**src/rtl/fpdiv_pkg.sv**
```systemverilog
// rtl/fpdiv_pkg.sv - shared types and constants for the fpdiv request arbiter
package fpdiv_pkg;

   localparam logic [1:0]  OP_DIV  = 2'b00;
   localparam logic [1:0]  OP_SQRT = 2'b01;
   localparam logic [31:0] QNAN32  = 32'h7FC00000;

   typedef enum logic [1:0] {
      IDLE,
      ISSUE,
      BUSY,
      RESP
   } state_t;

   // id is sized for the largest supported requester count (8)
   typedef struct packed {
      logic [1:0]  op;
      logic        rm;
      logic [31:0] x;
      logic [31:0] d;
      logic [2:0]  id;
   } req_t;

endpackage

```
**src/rtl/fpdiv_arbiter_rr.sv**
```systemverilog
// rtl/fpdiv_arbiter_rr.sv - combinational round-robin pick starting at ptr
module rr_arbiter #(
   parameter int NREQ = 2,
   parameter int IDW  = $clog2(NREQ)
) (
   input  logic [NREQ-1:0] valid,
   input  logic [IDW-1:0]  ptr,
   output logic [NREQ-1:0] grant,
   output logic [IDW-1:0]  idx,
   output logic            any
);

   logic [IDW:0] j;

   // Scan from the farthest offset down so the nearest valid slot wins last.
   always_comb begin
      grant = '0;
      idx   = '0;
      any   = 1'b0;
      j     = '0;
      for (int k = NREQ - 1; k >= 0; k--) begin
         j = {1'b0, ptr} + (IDW+1)'(k);
         if (j >= (IDW+1)'(NREQ)) begin
            j = j - (IDW+1)'(NREQ);
         end
         if (valid[j[IDW-1:0]]) begin
            grant             = '0;
            grant[j[IDW-1:0]] = 1'b1;
            idx               = j[IDW-1:0];
            any               = 1'b1;
         end
      end
   end

endmodule

```
**src/rtl/fpdiv_arbiter.sv**
```systemverilog
// rtl/fpdiv_arbiter.sv - shares one iterative divide/sqrt unit among NREQ requesters
module fpdiv_arbiter
   import fpdiv_pkg::*;
#(
   parameter int NREQ    = 2,
   parameter int TIMEOUT = 64,
   parameter int CNTW    = 16
) (
   input  logic                    clk,
   input  logic                    reset,
   input  logic [NREQ-1:0]         req_valid,
   output logic [NREQ-1:0]         req_ready,
   input  logic [2*NREQ-1:0]       req_op,
   input  logic [NREQ-1:0]         req_rm,
   input  logic [32*NREQ-1:0]      req_x,
   input  logic [32*NREQ-1:0]      req_d,
   output logic                    div_start,
   output logic [1:0]              div_op,
   output logic                    div_rm,
   output logic [31:0]             div_x,
   output logic [31:0]             div_d,
   input  logic                    div_done,
   input  logic [31:0]             div_result,
   output logic                    rsp_valid,
   input  logic                    rsp_ready,
   output logic [$clog2(NREQ)-1:0] rsp_id,
   output logic [31:0]             rsp_result,
   output logic                    rsp_err,
   output logic [CNTW-1:0]         cnt_done,
   output logic [CNTW-1:0]         cnt_err
);

   localparam int IDW = $clog2(NREQ);
   localparam int TW  = $clog2(TIMEOUT + 1);

   state_t          state;
   logic [IDW-1:0]  rr_ptr;
   logic [TW-1:0]   timer;
   req_t            cur;

   logic [NREQ-1:0] grant;
   logic [IDW-1:0]  gidx;
   logic            any;
   logic [1:0]      g_op;
   logic [31:0]     g_x;
   logic [31:0]     g_d;

   rr_arbiter #(.NREQ(NREQ), .IDW(IDW)) u_rr (
      .valid (req_valid),
      .ptr   (rr_ptr),
      .grant (grant),
      .idx   (gidx),
      .any   (any)
   );

   assign req_ready = (reset && state == IDLE) ? grant : '0;

   assign g_op = req_op[2*gidx +: 2];
   assign g_x  = req_x[32*gidx +: 32];
   assign g_d  = req_d[32*gidx +: 32];

   // The latched request drives the divider directly, so operands stay put until the next grant.
   assign div_op = cur.op;
   assign div_rm = cur.rm;
   assign div_x  = cur.x;
   assign div_d  = cur.d;
   assign rsp_id = IDW'(cur.id);

   always_ff @(posedge clk) begin
      if (!reset) begin
         state      <= IDLE;
         rr_ptr     <= '0;
         timer      <= '0;
         cur        <= '0;
         div_start  <= 1'b0;
         rsp_valid  <= 1'b0;
         rsp_result <= '0;
         rsp_err    <= 1'b0;
         cnt_done   <= '0;
         cnt_err    <= '0;
      end else begin
         div_start <= 1'b0;
         case (state)
            IDLE: begin
               if (any) begin
                  cur.op <= g_op;
                  cur.rm <= req_rm[gidx];
                  cur.x  <= g_x;
                  cur.d  <= (g_op == OP_SQRT) ? 32'd0 : g_d;
                  cur.id <= 3'(gidx);
                  rr_ptr <= (gidx == IDW'(NREQ - 1)) ? '0 : gidx + IDW'(1);
                  if (g_op[1]) begin
                     rsp_result <= QNAN32;
                     rsp_err    <= 1'b1;
                     cnt_err    <= cnt_err + CNTW'(1);
                     rsp_valid  <= 1'b1;
                     state      <= RESP;
                  end else begin
                     div_start <= 1'b1;
                     state     <= ISSUE;
                  end
               end
            end
            ISSUE: begin
               timer <= '0;
               state <= BUSY;
            end
            BUSY: begin
               timer <= timer + TW'(1);
               if (div_done) begin
                  rsp_result <= div_result;
                  rsp_err    <= 1'b0;
                  cnt_done   <= cnt_done + CNTW'(1);
                  rsp_valid  <= 1'b1;
                  state      <= RESP;
               end else if (timer == TW'(TIMEOUT - 1)) begin
                  rsp_result <= QNAN32;
                  rsp_err    <= 1'b1;
                  cnt_err    <= cnt_err + CNTW'(1);
                  rsp_valid  <= 1'b1;
                  state      <= RESP;
               end
            end
            RESP: begin
               if (rsp_ready) begin
                  rsp_valid <= 1'b0;
                  state     <= IDLE;
               end
            end
            default: state <= IDLE;
         endcase
      end
   end

endmodule

```
**config.mk**
```make
export PLATFORM = ihp-sg13g2
export DESIGN_NAME = fpdiv_arbiter
export DESIGN_NICKNAME = d
export VERILOG_FILES = /design/src/rtl/fpdiv_pkg.sv /design/src/rtl/fpdiv_arbiter_rr.sv /design/src/rtl/fpdiv_arbiter.sv
export SDC_FILE = /design/constraint.sdc
export NUM_CORES = 1
export LEC_CHECK = 0
export BUFFER_PORTS_ARGS = -buffer_cell sg13g2_buf_1
export CAP_MARGIN = 0
export CORE_UTILIZATION = 38
export CTS_BUF_LIST = sg13g2_buf_4
export CTS_CLUSTER_SIZE = 6
export DETAILED_ROUTE_END_ITERATION = 7
export GPL_TIMING_DRIVEN = 0
export PLACE_DENSITY = 0.64
export SLEW_MARGIN = 5
export SYNTH_ARGS = -nofsm -noshare
export SYNTH_HDL_FRONTEND = slang
export SYNTH_HIERARCHICAL = 1
export SYNTH_SLANG_ARGS = --single-unit
```
**constraint.sdc**
```tcl
create_clock -name clk -period 2.3 [get_ports clk]
set_clock_uncertainty 0.15 [all_clocks]
set_input_delay 0.575 -clock clk [delete_from_list [all_inputs] [get_ports clk]]
set_output_delay 0.575 -clock clk [all_outputs]
set_load 0.05 [all_outputs]
```
; ---- Yosys cells after proc, flatten, opt, wreduce, memory -nomap -nowiden
; Index checks and enable logic that the tools add are counted.
[classes]
reduce_logical = 14
shifts = 3
eq_ne = 11
order_cmp = 7
n_mux = 47
addsub = 7
[ops]
columns = op, n
row1 = 2-to-1 mux 32 bit, 5
row2 = indexed part select 64 x 7 -> 32 bit, 2
row3 = 2-to-1 mux 16 bit, 4
row4 = case mux 32 bit (2 select lines), 1
row5 = adder 16 x 1 -> 16 bit (second input constant), 2
row6 = case mux 16 bit (2 select lines), 1
row7 = 2-to-1 mux 1 bit, 22
row8 = 2-to-1 mux 2 bit, 8
row9 = case mux 7 bit (2 select lines), 1
row10 = != test 2 bit (second input constant), 5
row11 = AND reduction 5 bit, 2
row12 = case mux 2 bit (4 select lines), 1
row13 = adder 7 x 1 -> 7 bit (second input constant), 1
row14 = equality test 7 x 6 -> 1 bit (second input constant), 1
row15 = less-than comparator 1 x 2 -> 1 bit (second input constant), 3
row16 = AND reduction 3 bit, 2
row17 = equality test 2 x 1 -> 1 bit (second input constant), 2
row18 = equality test 2 bit (second input constant), 2
row19 = AND reduction 2 bit, 2
row20 = AND reduction 4 bit, 1
row21 = nonzero test 2 bit, 2
row22 = indexed part select 4 x 3 -> 2 bit, 1
row23 = logical AND 1 bit, 3
row24 = != test 3 bit (second input constant), 1
row25 = other kinds (11), 14
[word_totals]
output_inout_bits = 137
ff_bits = 145
inputBits = 172

; ---- Logic depth before layout (Yosys ltp)
; Gate-level depths: netlist of the first run.
[depth]
depth_word = 11
depth_mapped = 10
ltp_nobuf = 7

; ---- Cells and area by module
; Netlist of the first run, hierarchy kept.
[by_module_without_submodules]
columns = module, cells_each, instances, area_per_inst_um2
row1 = fpdiv_arbiter, 737, 1, 13292.9
row2 = rr_arbiter, 6, 1, 49.0

; ---- Worst setup path before layout of the first run
; No wires, ideal clock.
[synth_path]
path_type = input-to-reg
start = input port req_valid[0]
end = register cnt_err[14]
setup_slack_ps = 449
setup_ps = 126
cell_stages = 10
t_arrival_ps = 1574
cell_sequence = nand2b_1 and2_1 buf_8 mux2_2 and3_1 buf_1 nor2_2 buf_2 or3_1 a21oi_1
[synth_between]
elab_chain_cells = 7
word_cells_on_any_way = 12
[synth_lines]
columns = item, line
row1 = from (decl), fpdiv_arbiter.sv:11  ; input logic [NREQ-1:0] req_valid,
row2 = 2-to-1 mux 1 bit (implied by the code) (2 in series), fpdiv_arbiter_rr.sv:26  ; if (valid[j[IDW-1:0]]) begin
row3 = 2-to-1 mux 1 bit, fpdiv_arbiter_rr.sv:26
row4 = 2-to-1 mux 1 bit (*), fpdiv_arbiter_rr.sv:26
row5 = net gidx, fpdiv_arbiter.sv:42  ; logic [IDW-1:0] gidx;
row6 = indexed part select 4 x 3 -> 2 bit (*), fpdiv_arbiter.sv:58  ; assign g_op = req_op[2*gidx +: 2];
row7 = != test 2 bit (no line) (*), n/a
row8 = AND reduction 5 bit (no line) (*), n/a
row9 = to (signal assigned), fpdiv_arbiter.sv:95  ; cnt_err <= cnt_err + CNTW'(1);
row10 = to (signal assigned), fpdiv_arbiter.sv:119  ; cnt_err <= cnt_err + CNTW'(1);
row11 = to (decl), fpdiv_arbiter.sv:30  ; output logic [CNTW-1:0] cnt_err
; Mark *: on every way through the listed nets, which the timed path passes. The rest lies on a longest branch. The select of a mux whose other input is x is not followed.
; A chain may end at the register's enable or synchronous reset.

; ---- Final worst setup path of the first run
[layout_path]
start = input port reset
end = output port req_ready[1]
[layout_between]
elab_chain_cells = 2
[layout_lines]
columns = item, line
row1 = from (decl), fpdiv_arbiter.sv:10  ; input logic reset,
row2 = logical AND 1 bit, fpdiv_arbiter.sv:56  ; assign req_ready = (reset && state == IDLE) ? grant : '0;
row3 = 2-to-1 mux 2 bit, fpdiv_arbiter.sv:56
row4 = to (decl), fpdiv_arbiter.sv:12  ; output logic [NREQ-1:0] req_ready,
; No other way between the ends.

==> results_dict.tcl, run 1 <==
set metrics [dict create \
    status "finished with violations" \
    violations "max-fanout violations" \
    drtAntennaViolNets 0 \
    grtUsageTotal_pct 8.864 \
    synthDistinctLibCells 39 \
    die_w_um 222.4 \
    cp_max_fo 8 \
    p_total_w 0.006146 \
    grt_pass1_vias 7325 \
    synth_top_cell_by_area "dfrbpq_1" \
    worstPathRequired_ns 1.57 \
    synth_most_common_cell "dfrbpq_1" \
    regToRegSetupSlack_ns 0.31 \
    clock_path_buffers 3 \
    root_buffer "buf_4" \
    cts_buffers 49 \
    finalCritPeriodShare_pct 88.76 \
    cts_sinks 145 \
    drc 0 \
    setup_viol 0 \
    grt_pass1_wl_um 49880 \
    dr.pass1.iters 4 \
    place_area_mm2 0.01697 \
    fin_cells 1307 \
    die_area_mm2 0.04946 \
    p_per_area_mw_per_mm2 346.0 \
    tap_cells 0 \
    utilization_pct 51.37 \
    critical_path_class "primary input to primary output" \
    gp_congestion 0.5792 \
    start_kind "primary input" \
    vias 6786 \
    die_y_um 222.4 \
    overflow 0 \
    worstMarginPinSlew_ns 0.3353 \
    worstSetupEndpointType "primary output" \
    synthFlopType "dfrbpq_1" \
    r2r-start "rr_ptr$_SDFFE_PN0P_" \
    max-vdd-ir-drop_mv 5.336 \
    drive_gt1_share_pct 5.815 \
    cap_violations 0 \
    drt_iter0_drc 279 \
    leakage_nw 1118 \
    wirelength_um 33780 \
    avgSynthCellArea_um2 17.96 \
    initial_core_util_pct 38.58 \
    hp-class "register to register" \
    n_antenna_cell 0 \
    yosysSeqAreaShare_pct 53.24 \
    yosysWarnings 4 \
    fin_area_mm2 0.01776 \
    synth.top_cell.area_share_pct 53.24 \
    slew_viol_final 0 \
    hpwlAfterDp_um 27850 \
    synth_commonest_cells "dfrbpq_1, nand2_1, a21oi_1" \
    hold_viol_final 0 \
    vias_per_cell 5.192 \
    ys_ff_latch 145 \
    rows 49 \
    path_clk_slew_ns 0.04 \
    antenna_found_initial 0 \
    synthCells 743 \
    cts_setup_buffers 0 \
    grt_setup_unrepaired "false" \
    coreArea_mm2 0.03458 \
    cts_tree "done" \
    post-place-ws_ns -0.1538 \
    setup_ws_ns 0.2584 \
    fin_nets 1466 \
    drv_fanout 1 \
    min_to "rsp_result[29]$_SDFFE_PN0P_" \
    crit_arrival_ns 1.32 \
    cts_resized 0 \
    ctsHoldBuffers 0 \
    wire_per_inst_um 25.84 \
    netlist_top_cells_area "dfrbpq_1, mux2_1, a21oi_1" \
    nFillCells 2050 \
    reg2reg_depth 10 \
    startpoint "reset" \
    hold_depth 2 \
    syn_to_final_growth_pct 33.14 \
    period_minus_slack_ns 2.042 \
    max_freq_mhz 489.8 \
    clkLatencyLatePin_ns 0.39 \
    r2r_end "div_d[30]$_SDFFE_PN0P_" \
    synth_area_mm2 0.01334 \
    slew-limit-headroom_pct 86.63 \
    dpl.cell_count 1243 \
    htree_levels 5 \
    io_pins 309 \
    port_buffers 307 \
    grt_max_degree 17 \
    hp-start "rsp_result[29]$_SDFFE_PN0P_" \
]
worst max-delay path by stage:
stage / to / slack (ns) / depth (start not counted)
global placement: cnt_err[13]$_SDFFE_PN0P_ / 0.12 / 11
CTS: req_ready[1] / 0.25 / 5
finish: req_ready[1] / 0.26 / 5
detailed placement: div_d[1]$_SDFFE_PN0P_ / -0.15 / 11
floorplan: cnt_err[14]$_SDFFE_PN0P_ / 0.45 / 10
global route: div_d[30]$_SDFFE_PN0P_ / 0.11 / 10
worst max-delay path, stage by stage:
cell and delay [ns]:
buf_8 0.07, buf_1 0.10, buf_1 0.19, and3_1 0.16, buf_1 0.22
cell type report:
type	count	area, um2	share of cell area [%]
buffer	63	705.8	3.973
clock buffer	49	711.2	4.004
clock inverter	15	81.65	0.4596
inverter	22	121.6	0.6843
multi-input combinational	512	5405	30.43
sequential	145	7103	39.99
tie	145	1052	5.924
timing repair buffer	356	2584	14.54
logic make-up after synthesis:
group	Yosys count	synth area share [%]
multiplexers	68	9.261
flip-flops	145	53.24
XOR/XNOR	19	2.067
AND/OR/NAND/NOR	263	16.92
buffers and inverters	85	6.201
other	1	0.05440
AO/OA/AOI/OAI	162	12.26
placed cells by master, fill, tap and decap left out, types with 2 or more instances in the layout:
master and instances:
buf_1 399, dfrbpq_1 145, tiehi 145, nand2_1 86, a21oi_1 73, mux2_1 67
nor2_1 63, buf_4 51, inv_1 36, and2_1 35, a22oi_1 32, o21ai_1 28
a21o_1 27, nand3_1 21, nand4_1 15, xor2_1 13, buf_2 8, nor3_1 8
or3_1 8, buf_8 6, and3_1 6, xnor2_1 6, nor2b_1 4, nand2b_1 3
buf_16 3, nor2_2 2, a221oi_1 2, nand3b_1 2, and4_1 2, or4_1 2
per-stage QoR:
stage / setup TNS (ns) / hold WS, ns
final: 0 / 0.1406
after global routing: 0 / 0.1541
after CTS: 0 / 0.1448
after detailed placement: -1.874 / 0.1296
after global placement: 0 / 0.1252
after floorplan: 0 / 0.1626
per-layer routing:
layer / track usage [%] / routed length, um / up-vias / share of wire [%]
Metal1: - / - / 3643 / -
Metal3: 15.87 / 16780 / 60 / 50
Metal4: 0 / 306 / 0 / 0.91
Metal5: 0 / 0 / - / 0
Metal2: 19.91 / 16690 / 3083 / 49
power breakdown:
| group | total, W | switching, W | internal (W) |
|---|---|---|---|
| clock network | 0.00147 | 0.000672 | 0.000797 |
| registers | 0.00367 | 0.0000520 | 0.00362 |
| logic | 0.00100 | 0.000668 | 0.000333 |
| total | 0.00615 | 0.00139 | 0.00475 |
sequential cells by signal, indices dropped and copies added (netlist names):
register,cells
cnt_err,16
state,2
rsp_id,1
cnt_done,16
div_start,1
rsp_err,1
div_op,2
rr_ptr,1
rsp_result,32
div_d,32
div_x,32
timer,7
rsp_valid,1
div_rm,1
No activity file was read; power rests on OpenSTA's default activity.
==> inputs of run 2 (changes only) <==
--- a/config.mk
+++ b/config.mk
@@ -5,14 +5,15 @@
 export SDC_FILE = /design/constraint.sdc
 export NUM_CORES = 1
 export LEC_CHECK = 0
-export BUFFER_PORTS_ARGS = -buffer_cell sg13g2_buf_1
 export CAP_MARGIN = 0
 export CORE_UTILIZATION = 38
 export CTS_BUF_LIST = sg13g2_buf_4
 export CTS_CLUSTER_SIZE = 6
 export DETAILED_ROUTE_END_ITERATION = 7
+export DONT_BUFFER_PORTS = 1
 export GPL_TIMING_DRIVEN = 0
-export PLACE_DENSITY = 0.64
+export PLACE_DENSITY = 0.54
+export SKIP_CTS_REPAIR_TIMING = 1
 export SLEW_MARGIN = 5
 export SYNTH_ARGS = -nofsm -noshare
 export SYNTH_HDL_FRONTEND = slang
==> run 2 against run 1 <==
Compared with the run above:
- the flow still finishes with violations (max-fanout violations)
- final area fell by 13%
- non-clock buffer count fell by 307
- combinational power fell by 42%
- highest routed layer unchanged
- largest power group unchanged
- register-to-register slack got worse by 0.06 ns
- clock-buffer cell count did not move
- clock power barely moved
- global-route usage fell by 0.30 points
- flip-flop and latch count did not move
- largest cell class unchanged
- maximum frequency fell by 0.60%
==> results_dict.tcl, run 2 (synthesis gave the netlist of run 1 again) <==
set metrics [dict create \
    status "finished with violations" \
    violations "max-fanout violations" \
    cp_slowest_cell "buf_1" \
    cp_cell_sequence "nand2b_1 -> and2_1 -> buf_8 -> buf_1 -> buf_1 -> buf_1 -> buf_2 -> mux2_1 -> a22oi_1 -> nor2_1" \
    finalCritPeriodShare_pct 89.30 \
    worstMarginPinSlew_ns 0.3409 \
    wire_per_inst_um 32.48 \
    grt_setup_unrepaired "false" \
    vias 5719 \
    nFillCells 2112 \
    hold_viol_final 0 \
    die_area_mm2 0.04946 \
    port_buffers 0 \
    hpwlAfterDp_um 26460 \
    wirelength_metal2_um 16950 \
    switchingPower_w 0.001353 \
    drtAntennaViolNets 0 \
    path_clk_slew_ns 0.04 \
    dpl.cell_count 935 \
    die_w_um 222.4 \
    cp_max_fo 8 \
    cts_tree "done" \
    vias_per_cell 5.719 \
    clkLatencyLatePin_ns 0.39 \
    syn_to_final_growth_pct 16.45 \
    path_common_cell "buf_1" \
    io_pins 309 \
    p_comb_share_pct 9.7 \
    drv_fanout 1 \
    tap_cells 0 \
    regToRegSetupSlack_ns 0.25 \
    layout_common_cells "dfrbpq_1, tiehi, buf_1" \
    start_kind "register" \
    rows 49 \
    worstSetupEndpointType "register" \
    period_minus_slack_ns 2.054 \
    gp_congestion 0.6043 \
    fin_cells 1000 \
    hold_slack_ns 0.1299 \
    dr.pass1.iters 4 \
    grt_pass1_vias 6148 \
    power_frac_clock_pct 24.4 \
    leakage_nw 1247 \
    htree_levels 5 \
    drc 0 \
    max-vdd-ir-drop_mv 5.386 \
    drive_gt1_share_pct 7.700 \
    wl_metal3_um 15260 \
    overflow 0 \
    grtUsageTotal_pct 8.559 \
    crit_arrival_ns 2.16 \
    setup_viol 0 \
    worstPathRequired_ns 2.41 \
    p_per_area_mw_per_mm2 387.4 \
    cts_sinks 145 \
    max_freq_mhz 486.9 \
    slew-limit-headroom_pct 86.40 \
    drt_iter0_drc 291 \
    cap_violations 0 \
    critical_path_class "register to register" \
    cts_buffers 49 \
    wl_metal4_um 271 \
    hp-class "primary input to register" \
    clock_path_buffers 3 \
    initial_core_util_pct 38.58 \
    grt_pass1_wl_um 46990 \
    coreArea_mm2 0.03458 \
    slew_viol_final 0 \
    cpPeakStageDelay_ns 0.28 \
    fin_nets 1159 \
    wirelength_um 32480 \
    seq_power_share_pct 65.9 \
    n_antenna_cell 0 \
    antenna_found_initial 0 \
    root_buffer "buf_4" \
    p_sw_share_pct 22.47 \
    p_int_w 0.004665 \
    grt_max_degree 17 \
    die_y_um 222.4 \
]
-- run 2: cell types whose count changed in the layout (fill, tap and decap cells not counted), sizes merged --
cell,change
buf,-307
-- run 2: worst paths after layout --
| path | startpoint | end | cells after the start |
|---|---|---|---|
| max reg2reg | rr_ptr$_SDFFE_PN0P_ | div_d[28]$_SDFFE_PN0P_ | 10 |
| min | div_done | rsp_err$_SDFFE_PN0P_ | 1 |
| min reg2reg | rr_ptr$_SDFFE_PN0P_ | rr_ptr$_SDFFE_PN0P_ | 2 |
| max | rr_ptr$_SDFFE_PN0P_ | div_d[28]$_SDFFE_PN0P_ | 10 |
-- run 2: critical path, delay by kind of cell (launching register included) --
family,cells,cell delay [ns]
buf+inv,5,1.01
mux,1,0.22
simple gates,3,0.24
flops,1,0.21
compound gates,1,0.09
-- run 2: area by class of cell --
cell class	instances	area, um2	area share (%)
clock buffer	49	711.2	4.577
inverter	22	121.6	0.7823
tie	145	1052	6.773
sequential	145	7103	45.71
timing repair buffer	49	357.4	2.300
buffer	63	705.8	4.542
multi-input combinational	512	5405	34.79
clock inverter	15	81.65	0.5255
-- run 2: power by group through the flow --
stage,Sequential [W],Clock [W],Combinational [W]
2_1_floorplan,0.00396,0,0.000420
3_3_place_gp,0.00402,0,0.000541
3_5_place_dp,0.00402,0,0.000583
4_1_cts,0.00398,0.00152,0.000587
5_1_grt,0.00398,0.00163,0.000657
6_report,0.00397,0.00147,0.000581
-- run 2: routing by layer --
layer	track usage, %	vias up	share of wire (%)
Metal3	14.76	47	47
Metal5	0	-	0
Metal1	-	3041	-
Metal2	19.93	2631	52
Metal4	0	0	0.83
-- run 2: per-stage QoR --
| stage | setup slack (ns) | total power (W) | instance area, um2 | setup TNS (ns) | util [%] |
|---|---|---|---|---|---|
| after CTS | -0.01092 | 0.006079 | 15530 | -0.01092 | 44.90 |
| after floorplan | 0.4494 | 0.004383 | 14390 | 0 | - |
| after global routing | 0.03290 | 0.006269 | 15540 | 0 | 44.93 |
| after detailed placement | -0.3033 | 0.004600 | 14740 | -1.982 | 42.61 |
| final | 0.2461 | 0.006019 | 15540 | 0 | 44.93 |
| after global placement | 0.03986 | 0.004557 | 14390 | 0 | 41.60 |
